===== src/rtl/l2_to_l1_msg_queue.sv =====
// l2_to_l1_msg_queue: in-order LLC-to-L1 message FIFO with duplicate coalescing and illegal-code rejection.
// Optional delivered-message statistics are built when L2L1_MSG_STATS_EN is defined.
module l2_to_l1_msg_queue #(
  parameter int ADDRESS_SIZE = 32,
  parameter int DEPTH = 8
) (
  input  logic                       clk,
  input  logic                       rst_n,
  input  logic                       msg_valid,
  output logic                       msg_ready,
  input  logic [2:0]                 msg_code,
  input  logic [ADDRESS_SIZE-1:0]    msg_addr,
  output logic                       l1_valid,
  input  logic                       l1_ready,
  output logic [2:0]                 l1_code,
  output logic [ADDRESS_SIZE-1:0]    l1_addr,
  output logic [$clog2(DEPTH+1)-1:0] count,
  output logic                       illegal_pulse,
  output logic                       dup_pulse
`ifdef L2L1_MSG_STATS_EN
  ,
  input  logic                       stat_clear,
  output logic [15:0]                stat_getline,
  output logic [15:0]                stat_sendline,
  output logic [15:0]                stat_invalidate,
  output logic [15:0]                stat_evict
`endif
);
  localparam int PW = $clog2(DEPTH);
  localparam int CW = $clog2(DEPTH+1);
  logic [2:0]              mem_code [DEPTH];
  logic [ADDRESS_SIZE-1:0] mem_addr [DEPTH];
  logic [PW-1:0]           wr_ptr, rd_ptr, tail_ptr;
  logic                    push, pop, legal, tail_live, dup, store;
  assign msg_ready = count != CW'(DEPTH);
  assign l1_valid  = count != '0;
  assign l1_code   = l1_valid ? mem_code[rd_ptr] : 3'd0;
  assign l1_addr   = l1_valid ? mem_addr[rd_ptr] : '0;
  assign push      = msg_valid && msg_ready;
  assign pop       = l1_valid && l1_ready;
  assign legal     = msg_code >= 3'd1 && msg_code <= 3'd4;
  assign tail_ptr  = wr_ptr - PW'(1);
  // The tail is gone this cycle if it is also the head being popped.
  assign tail_live = l1_valid && !(pop && count == CW'(1));
  assign dup       = push && (msg_code == 3'd3 || msg_code == 3'd4) && tail_live &&
                     mem_code[tail_ptr] == msg_code && mem_addr[tail_ptr] == msg_addr;
  assign store     = push && legal && !dup;
  always_ff @(posedge clk) begin
    if (store) begin
      mem_code[wr_ptr] <= msg_code;
      mem_addr[wr_ptr] <= msg_addr;
    end
  end
  always_ff @(posedge clk or negedge rst_n) begin
    if (!rst_n) begin
      wr_ptr        <= '0;
      rd_ptr        <= '0;
      count         <= '0;
      illegal_pulse <= 1'b0;
      dup_pulse     <= 1'b0;
    end else begin
      wr_ptr        <= store ? wr_ptr + PW'(1) : wr_ptr;
      rd_ptr        <= pop ? rd_ptr + PW'(1) : rd_ptr;
      count         <= (store && !pop) ? count + CW'(1) : (!store && pop) ? count - CW'(1) : count;
      illegal_pulse <= push && !legal;
      dup_pulse     <= dup;
    end
  end
`ifdef L2L1_MSG_STATS_EN
  logic [15:0] stat_cnt [4];
  always_ff @(posedge clk or negedge rst_n) begin
    if (!rst_n) begin
      for (int i = 0; i < 4; i++) stat_cnt[i] <= '0;
    end else if (stat_clear) begin
      for (int i = 0; i < 4; i++) stat_cnt[i] <= '0;
    end else begin
      for (int i = 0; i < 4; i++)
        if (pop && l1_code == 3'(i + 1) && stat_cnt[i] != 16'hFFFF) stat_cnt[i] <= stat_cnt[i] + 16'd1;
    end
  end
  assign stat_getline    = stat_cnt[0];
  assign stat_sendline   = stat_cnt[1];
  assign stat_invalidate = stat_cnt[2];
  assign stat_evict      = stat_cnt[3];
`endif
endmodule


===== config.mk =====
export PLATFORM = asap7
export DESIGN_NAME = l2_to_l1_msg_queue
export DESIGN_NICKNAME = d
export VERILOG_FILES = /design/src/rtl/l2_to_l1_msg_queue.sv
export SDC_FILE = /design/constraint.sdc
export NUM_CORES = 1
export LEC_CHECK = 0
export BUFFER_PORTS_ARGS = -buffer_cell BUFx2_ASAP7_75t_R
export CAP_MARGIN = 20
export CORE_MARGIN = 1.2
export CORE_UTILIZATION = 60
export CORNER = BC
export CTS_BUF_LIST = BUFx4_ASAP7_75t_R BUFx8_ASAP7_75t_R
export CTS_CLUSTER_SIZE = 10
export DETAILED_ROUTE_END_ITERATION = 6
export GPL_TIMING_DRIVEN = 0
export HOLD_SLACK_MARGIN = 12.0
export PLACE_DENSITY = 0.8
export SETUP_SLACK_MARGIN = 2.0
export SLEW_MARGIN = 20
export SYNTH_ARGS = -nofsm -noshare
export SYNTH_HDL_FRONTEND = slang
export SYNTH_SLANG_ARGS = --single-unit

===== constraint.sdc =====
# times in ps, capacitances in fF
create_clock -name clk -period 820 [get_ports clk]
set_input_delay 123 -clock clk [delete_from_list [all_inputs] [get_ports clk]]
set_output_delay 123 -clock clk [all_outputs]
set_load 10 [all_outputs]

==> results of run 1 <==
layout by cell type (no fill, tap or decap), drive strengths merged, types with 78 or more instances in the layout:
cell and instances:
DFFHQN 280, AND2 97, INV 271, OR4 333, OR3 78, AO211 94
OA21 235, BUF 409, AO21 93, OA211 228, NAND2 181
worst max-delay path, stage by stage (launching register included):
cell	delay, ps
DFFASRHQNx1	57
BUFx2	34
INVx1	32
BUFx2	33
OA211x2	35
AO21x1	16
OA211x2	26
BUFx2	28
report_power, final:
part           internal, W  total, W  switching (W)
Combinational      0.00160   0.00383        0.00223
Clock             0.000289  0.000508       0.000219
Sequential         0.00107   0.00136       0.000291
cell type report:
type,instances,share of cell area [%]
plain buffers,287,6.663
clock buffers,60,2.817
clock inverters,4,0.08802
inverters,267,3.534
multi-input cells,1701,57.90
flip-flops and latches,292,26.02
well taps,166,1.461
tie cells,12,0.1584
repair buffers,62,1.364
logic make-up after synthesis:
kind of cell           count (synthesis)  share of synthesized area (%)
XOR/XNOR                              18                         0.9305
AO/OA/AOI/OAI                        818                          33.64
other                                  1                        0.01403
flip-flops                           292                          27.64
AND/OR/NAND/NOR                      865                          26.94
buffers and inverters                554                          10.83
per-layer routing:
layer	vias up	part of all wire, %
M2	15050	24
M5	161	10
M4	1118	22
M1	9518	-
M7	-	0.45
M3	4301	42
M6	20	1.4
synthesized netlist by cell type, drive strengths merged:
cell type	count	area share, %
AND2	97	2.7
XNOR2	17	0.88
XOR2	1	0.051
OAI22	1	0.047
NOR2	49	1.4
DFFASRHQN	12	1.5
AO211	94	7.0
INV	267	3.8
TIEHI	1	0.014
OA211	228	8.5
OAI21	70	2.6
AND4	68	2.2
AOI21	9	0.34
OR3	78	2.2
AO32	1	0.037
AO21	93	2.6
OA22	1	0.047
NAND2	181	5.1
NAND3	8	0.41
OR2	5	0.14
NOR3	9	0.72
AOI211	73	4.1
OR4	333	11
OA33	1	0.047
BUF	287	7.1
AND5	4	0.15
AND3	23	0.65
AOI22	3	0.14
AO22	3	0.13
OA21	235	7.7
AO221	6	0.28
OR5	10	0.37
DFFHQN	280	26
worst min path at each step:
stage	to	from	cells after the start	slack, ps
2_1_floorplan	mem_addr[5][14]	mem_addr[5][14]	1	36
3_3_place_gp	mem_addr[5][27]	mem_addr[5][27]	1	37
3_5_place_dp	mem_addr[5][30]	mem_addr[5][30]	1	37
4_1_cts	mem_addr[5][0]	mem_addr[5][0]	1	37
5_1_grt	mem_addr[5][0]	mem_addr[5][0]	1	38
6_report	mem_addr[5][6]	mem_addr[5][6]	1	38
registers in the layout, summed over array words and instances (netlist names):
name	flops
rd_ptr	3
dup_pulse	1
count	4
mem_addr	256
illegal_pulse	1
mem_code	24
wr_ptr	3
stage by stage:
| stage | hold WS, ps | power (W) | utilization, % |
|---|---|---|---|
| global route | 38.48 | 0.005718 | 65.03 |
| finish | 37.71 | 0.005702 | 65.03 |
| CTS | 37.44 | 0.005545 | 65.03 |
| floorplan | 35.68 | 0.004307 | - |
| detailed placement | 37.01 | 0.005053 | 63.14 |
| global placement | 36.74 | 0.005020 | 63.14 |
==> results.cfg, run 1 <==
[sta]
rsz0062_at_grt = no
fin_ws_ps = 355.2
final.min_clock_period_ps = 464.8
drv_slew = 0
relSlewSlack_pct = 69.81
fin_crit_sh_pct = 56.68
finalHoldViolCount = 0
fmax_ghz = 2.151
worst_pin_slew_ps = 96.60
fin_skew_ps = 6.889
finalSetupViolCount = 0
fin_setup_tns_ps = 0

[cts]
holdBufCountCts = 0
clk_pin_slew_ps = 12
clock_latency_ps = 69
cts_root_buf = BUFx8
cts_resized = 0
htreeDepth = 2
cts_tree = built
cts_made_buffers = 38
clkSinkCount = 292
postCtsSetupRepairBufs = 0
cts_max_path_buffers = 3

[drt]
ant_nets = 0
route.detailed.drc = 0
wl_m3_um = 5496
m2_length_um = 3103
route.m4.wl_um = 2927
wire_per_inst_um = 4.614
drt_wl_total_um = 13160
drt-vias-per-instance = 10.58
drt-pass1-iter-count = 6
vias = 30170
drt_iter0_drc = 1087

[global_route]
grt_pass1_vias = 25720
grt_use_m3_pct = 42.71
grt_most_used_layer = M2
use_m4_pct = 15.18
overflow = 0
m2_usage_pct = 43.88
grt_max_degree = 13
gr-usage-all-layers_pct = 23.64
grt_pass1_wl_um = 17490

[setup_path]
cp-end-kind = primary output
arrival_ps = 342
ff2ff_setup_slack_ps = 356
critical_path_class = reg2out
critPathLaunchType = flip-flop
reg2regPathDepth = 14
worst_r2r_endpoint = mem_addr[3][28]
endpoint = l1_addr[30]
reg2reg_from = wr_ptr[0]
crit_fanout = 10
crit_required_ps = 697
startpoint = rd_ptr[0]

[cells_and_area]
multiInputGateArea_um2 = 191.8
n_fill_cell = 2701
layout.cells.non_filler = 2851
drive_above_1_share_pct = 40.93
antenna_cells = 0
seq_area_um2 = 86.20
syn_to_final_growth_pct = 6.242
nNetsFinal = 2700
final_area_um2 = 331.3

[logic_synthesis]
ys_seq_area_share_pct = 27.64
ys_types = 41
avgSynthCellArea_um2 = 0.1224
ys_ff_latch = 292
synthCells = 2548
ys_warn_count = 1
syn-cell-area_um2 = 311.8

[min_path]
hold_class = reg2reg

[die]
dieArea_um2 = 634.9
rows = 83
die_w_um = 25.20
ios = 82
die_h_um = 25.20
coreArea_um2 = 509.5
start_util_pct = 61.21

[placement]
portBuffers = 62
place_congestion = 0.8092
dp_cells = 2787
dp_hpwl_um = 9493
pre_cts_ws_ps = 359.6
placed_area_um2 = 321.7

[power]
p_leak_nw = 193.6
vdd_drop_max_mv = 7.168
power_density_nw_per_um2 = 17210

[job]
maxCapViolCount = 0

[status]
status = finished clean
(Power assumes the default switching activity.)
==> inputs of run 2 (changes only) <==
ABC_AREA = 1   (was unset)
clock period = 445 ps   (was 820 ps; I/O delays follow)
==> run 2 against run 1 <==
- the run now ends with setup timing unresolved
- synthesized cell count rose by 6.6%
- sequential share of layout area down 1.2 points
- sequential cell count stayed put
- die area up 3.7%
- worst setup slack got worse by 360 ps
- clock power up 90%
- wire length down 9.8%
- register-to-register slack worse by 360 ps
- utilization rose by 0.27 points
- critical path type is now reg2reg
- largest cell class unchanged
==> results.cfg, run 2 <==
[status]
status = finished, violations left
violations = setup timing

[sta]
finalSetupViolCount = 13
fin_ws_ps = -5.028
fin_skew_ps = 5.944
drv_slew = 0
finalHoldViolCount = 0
whs_ps = 15.50
worst_pin_slew_ps = 100.1
fmax_ghz = 2.222
relSlewSlack_pct = 68.73
fin_setup_tns_ps = -29.10
final.min_clock_period_ps = 450.0
fin_crit_sh_pct = 101.1

[power]
combPwrFrac_pct = 69.7
internal_power_w = 0.004795
vdd_drop_max_mv = 10.22
p_leak_nw = 194.2
p_sw_w = 0.005877
switching_share_pct = 55.07
power_density_nw_per_um2 = 30740
pwr-share-clk_pct = 9.0
pwr-share-seq_pct = 21.2

[cts]
cts_max_path_buffers = 3
cts_tree = built
clk_pin_slew_ps = 12
htreeDepth = 2
cts_root_buf = BUFx8
clkSinkCount = 292
clock_latency_ps = 69
cts_made_buffers = 38

[logic_synthesis]
yosysTopAreaCell = DFFHQNx1
synth_flop_cell = DFFHQNx1
yosys.area_share.simple_pct = 26.20
synth_top_area_share_pct = 25.16
synthCells = 2717
async_flop_share_pct = 4.110
syn-cell-area_um2 = 324.5
synth_comb_area_leader = compound AO/OA/AOI/OAI gates
avgSynthCellArea_um2 = 0.1194
ys_types = 30
yosys-top-cells-count = OAI21x1, NAND2x1, INVx1
synthAdderAreaFrac_pct = 0
yosysMostFrequentCell = OAI21x1
ys_seq_area_share_pct = 26.56
ys_warn_count = 1
synth_area_leaders = DFFHQNx1, OAI21x1, NAND2x1
ys_ff_latch = 292
yosys.area_share.xor_xnor_pct = 0.7010
synth-compound-area-share_pct = 36.45

[die]
rows = 85
start_util_pct = 61.03
die_h_um = 25.66
coreArea_um2 = 531.7
dieArea_um2 = 658.2
ios = 82
die_w_um = 25.66

[cells_and_area]
reg_top3 = mem_addr x256, mem_code x24, count x4
largest_reg_flops = 256
top_register = mem_addr
drive_above_1_share_pct = 17.57
syn_to_final_growth_pct = 6.992
post-route-util_pct = 65.30
seq_area_um2 = 86.20
n_fill_cell = 2867
antenna_cells = 0
layout_common_cells = OAI21x1, NAND2x1, INVx1, DFFHQNx1, NOR2x1
layout_commonest_cell = OAI21x1
multiInputGateArea_um2 = 205.5
nNetsFinal = 2893
final_area_um2 = 347.2

[drt]
wire_per_inst_um = 3.890
route.detailed.drc = 0
drt_iter0_drc = 684
vias = 28420
wl_m3_um = 5298
drt_wl_total_um = 11860
drt-vias-per-instance = 9.319
drt-pass1-iter-count = 7
m2_length_um = 3145
route.m4.wl_um = 2571
ant_nets = 0

[setup_path]
cp_slowest_cell = DFFASRHQNx1
crit_fanout = 10
cp-end-kind = flip-flop
arrival_ps = 504
max_stage_delay_ps = 43
crit_required_ps = 499
critPathLaunchType = flip-flop
cp_cell_sequence = BUFx6f > BUFx4f > NOR2x2 > BUFx3 > BUFx6f > AOI22x1 > NAND3x1 > AOI21x1 > NOR2x1 > NAND2x1 > NOR2x1 > NAND3x1 > NOR2x1 > AOI21x1 > BUFx6f > NAND2x2 > INVx3 > NAND2x2 > BUFx4f > OAI21x1
critical_path_class = reg2reg

[placement]
placed_area_um2 = 335.7
place_congestion = 0.6889
portBuffers = 79
dp_hpwl_um = 8115

[global_route]
grt_max_degree = 13
gr-usage-all-layers_pct = 20.77
overflow = 0
grt_pass1_wl_um = 16080
grt_pass1_vias = 23960

[job]
maxCapViolCount = 0

[min_path]
hold_class = in2reg
run 2: critical path: cells and delay by family, from the launching register on:
kind	cells	cell delay [ps]
and+or+nand+nor	9	136
DFF	1	43
buffers and inverters	7	156
AOI/OAI and AO/OA	4	64
run 2: area by class of cell:
class                           instances  share of cell area [%]
Timing Repair Buffer                   86                   1.848
Inverter                              365                   4.628
Sequential cell                       292                   24.83
Tap cell                              170                   1.428
Buffer                                206                   5.002
Multi-Input combinational cell       1853                   59.20
Tie cell                               12                  0.1512
Clock inverter                          3                 0.05040
Clock buffer                           63                   2.860
run 2: what timing repair did:
item                                   4_1_cts  5_1_grt
setup endpoints to repair                   11      240
setup buffers                                0        6
cloned                                       0        0
hold buffers                                 1        0
pin swaps                                    0        2
gates resized for setup                      1       28
endpoints found under the hold margin       12        0
run 2: cells by family after synthesis:
group                     count (synthesis)
AOI/OAI and AO/OA                      1006
other                                     1
buffers and inverters                   571
DFF                                     292
xor gates and xnor gates                 14
and+or+nand+nor                         833
run 2: routing by layer:
| layer | part of all wire (%) | global-route usage (%) | vias to the layer above |
|---|---|---|---|
| M1 | - | - | 9285 |
| M2 | 27 | 42.09 | 14840 |
| M3 | 45 | 39.47 | 3547 |
| M4 | 22 | 12.36 | 659 |
| M5 | 6.1 | 7.843 | 79 |
| M6 | 0.83 | 0.4198 | 16 |
| M7 | 0.23 | 0.3114 | - |
run 2: power by group through the flow:
| stage | logic, W | registers, W | clock network [W] |
|---|---|---|---|
| global placement | 0.00711 | 0.00229 | 0 |
| global route | 0.00751 | 0.00229 | 0.000984 |
| detailed placement | 0.00717 | 0.00230 | 0 |
| finish | 0.00744 | 0.00227 | 0.000964 |
| CTS | 0.00719 | 0.00226 | 0.000948 |
| floorplan | 0.00587 | 0.00226 | 0 |
run 2: worst paths after layout:
kind / from / to / slack (ps) / cells past startpoint
max: wr_ptr[0] / mem_addr[6][4] / -5 / 20
min: msg_addr[6] / mem_addr[7][6] / 15 / 3
max reg2reg: wr_ptr[0] / mem_addr[6][4] / -5 / 20
min reg2reg: mem_addr[2][30] / mem_addr[2][30] / 46 / 3
max in group asynchronous: rst_n / wr_ptr[2] / 416 / 2
min in group asynchronous: rst_n / count[1] / 16 / 2
run 2: through the flow:
stage                     std cells  setup WS [ps]  power (W)
final                          3050         -5.028    0.01067
after global routing           3050         -2.475    0.01078
after CTS                      3044          4.070    0.01040
after detailed placement       2977          3.597   0.009468
after global placement         2977          8.471   0.009396
after floorplan                2728          79.81   0.008135
==> inputs of run 3 (changes only) <==
ABC_AREA = unset   (was 1)
==> run 3 against run 2 <==
- the run still ends with setup timing unresolved
- sequential cell count did not move
- combinational power fell by 4.8%
- sequential power rose by 11%
- non-clock buffer count rose by 59
- die area fell by 3.5%
- wire length rose by 11%
- register-to-register slack improved by 2 ps
- maximum frequency rose by 0.47%
- critical path type unchanged
- largest cell class unchanged
==> results.cfg, run 3 (synthesized netlist as in run 1, its figures left out) <==
[setup_path]
reg2reg_from = wr_ptr[0]
startpoint = wr_ptr[0]
reg2regPathDepth = 13
cp_cell_sequence = AND2x4 > XNOR2x2 > BUFx3 > OR3x1 > NAND2x1 > OA21x2 > AND5x1 > AND4x1 > BUFx6f > BUFx12f > NOR3x2 > BUFx4f > OA21x2
cp.depth = 13
critPathLaunchType = flip-flop
arrival_ps = 511
crit_required_ps = 509
critical_path_class = reg2reg
worst_r2r_endpoint = mem_addr[3][28]
ff2ff_setup_slack_ps = -3
cp_slowest_cell = DFFASRHQNx1
crit_family = simple AND/OR/NAND/NOR gates
crit_fanout = 10
max_stage_delay_ps = 57
cp-end-kind = flip-flop
crit_top_cell = OA21x2
critPathBufInv = 4
endpoint = mem_addr[3][28]

[status]
violations = setup timing
status = finished, violations left

[min_path]
hold_class = in2async

[cts]
clock_latency_ps = 68
clk_pin_slew_ps = 13
cts_made_buffers = 38
clkSinkCount = 292
cts_max_path_buffers = 3
htreeDepth = 2
cts_root_buf = BUFx8
cts_tree = built

[sta]
finalSetupViolCount = 8
drv_slew = 0
fin_skew_ps = 6.429
rsz0062_at_grt = no
fin_crit_sh_pct = 100.7
fmax_ghz = 2.233
relSlewSlack_pct = 68.42
worst_pin_slew_ps = 101.1
final.min_clock_period_ps = 447.9
whs_ps = 12.84
finalHoldViolCount = 0
fin_ws_ps = -2.924

[placement]
place_congestion = 0.8092
dp_hpwl_um = 9493
placed_area_um2 = 321.7
portBuffers = 62
dp_cells = 2787

[drt]
drt_iter0_drc = 1165
route.detailed.drc = 0
drt-pass1-iter-count = 5
wire_per_inst_um = 4.612
drt-vias-per-instance = 10.60
drt_wl_total_um = 13160
ant_nets = 0
vias = 30240

[cells_and_area]
largest_reg_flops = 256
layout_common_cells = OR4x1, BUFx2, DFFHQNx1, INVx1, OA21x2
layout_commonest_cell = OR4x1
syn_to_final_growth_pct = 6.378
n_fill_cell = 2693
final_area_um2 = 331.7
top_register = mem_addr
antenna_cells = 0
reg_top3 = mem_addr x256, mem_code x24, count x4
nNetsFinal = 2702
layout.cells.non_filler = 2853
drive_above_1_share_pct = 41.01

[global_route]
overflow = 0
grt_max_degree = 13
grt_pass1_wl_um = 17490
grt_pass1_vias = 25720
gr-usage-all-layers_pct = 23.64

[power]
p_leak_nw = 194.1
power_density_nw_per_um2 = 31730
vdd_drop_max_mv = 13.21

[die]
coreArea_um2 = 509.5
start_util_pct = 61.21
die_h_um = 25.20
dieArea_um2 = 634.9
die_w_um = 25.20
rows = 83
ios = 82

[job]
maxCapViolCount = 0
-- run 3: worst min-delay path by stage --
stage	startpoint	to	slack [ps]	depth (start not counted)
6_report	rst_n	count[1]	13	2
5_1_grt	rst_n	dup_pulse	13	2
4_1_cts	rst_n	dup_pulse	13	2
3_5_place_dp	mem_addr[5][30]	mem_addr[5][30]	37	1
3_3_place_gp	mem_addr[5][27]	mem_addr[5][27]	37	1
2_1_floorplan	mem_addr[5][14]	mem_addr[5][14]	36	1
-- run 3: metal layers --
layer | global-route usage, % | part of all wire, % | wire, µm | vias up
M1 | - | - | - | 9522
M2 | 43.88 | 23 | 3075 | 15070
M3 | 42.71 | 42 | 5497 | 4359
M4 | 15.17 | 22 | 2957 | 1087
M5 | 14.90 | 10 | 1372 | 176
M6 | 1.043 | 1.5 | 198 | 23
M7 | 0.8393 | 0.43 | 56 | -
-- run 3: through the flow --
| stage | worst slack (ps) | utilization, % | setup TNS, ps | total power [W] |
|---|---|---|---|---|
| final | -2.924 | 65.11 | -14.91 | 0.01052 |
| after global routing | 3.527 | 65.11 | 0 | 0.01055 |
| after CTS | 2.773 | 65.04 | 0 | 0.01022 |
| after detailed placement | -0.4806 | 63.14 | -1.060 | 0.009311 |
| after global placement | -1.140 | 63.14 | -5.761 | 0.009251 |
| after floorplan | 75.60 | - | 0 | 0.007937 |
-- run 3: layout make-up --
type	count	area (µm²)	area share, %
multi-input cells	1701	191.9	57.84
tie cells	12	0.5249	0.1582
clock inverters	4	0.2916	0.08791
inverters	267	11.71	3.529
repair buffers	64	4.680	1.411
well taps	166	4.841	1.459
flip-flops and latches	292	86.20	25.99
plain buffers	287	22.28	6.716
clock buffers	60	9.331	2.813
-- run 3: power by group --
part           internal [W]  total (W)  switching (W)
registers           0.00197    0.00251       0.000535
clock network      0.000533   0.000939       0.000406
logic               0.00296    0.00708        0.00412
total               0.00546     0.0105        0.00506
-- run 3: timing repair --
| action | CTS | global route |
|---|---|---|
| gates resized for setup | 1 | 13 |
| endpoints found under the setup margin | 10 | 182 |
| endpoints found under the hold margin | 12 | 0 |
| hold buffers | 1 | 0 |
| setup buffers | 0 | 1 |
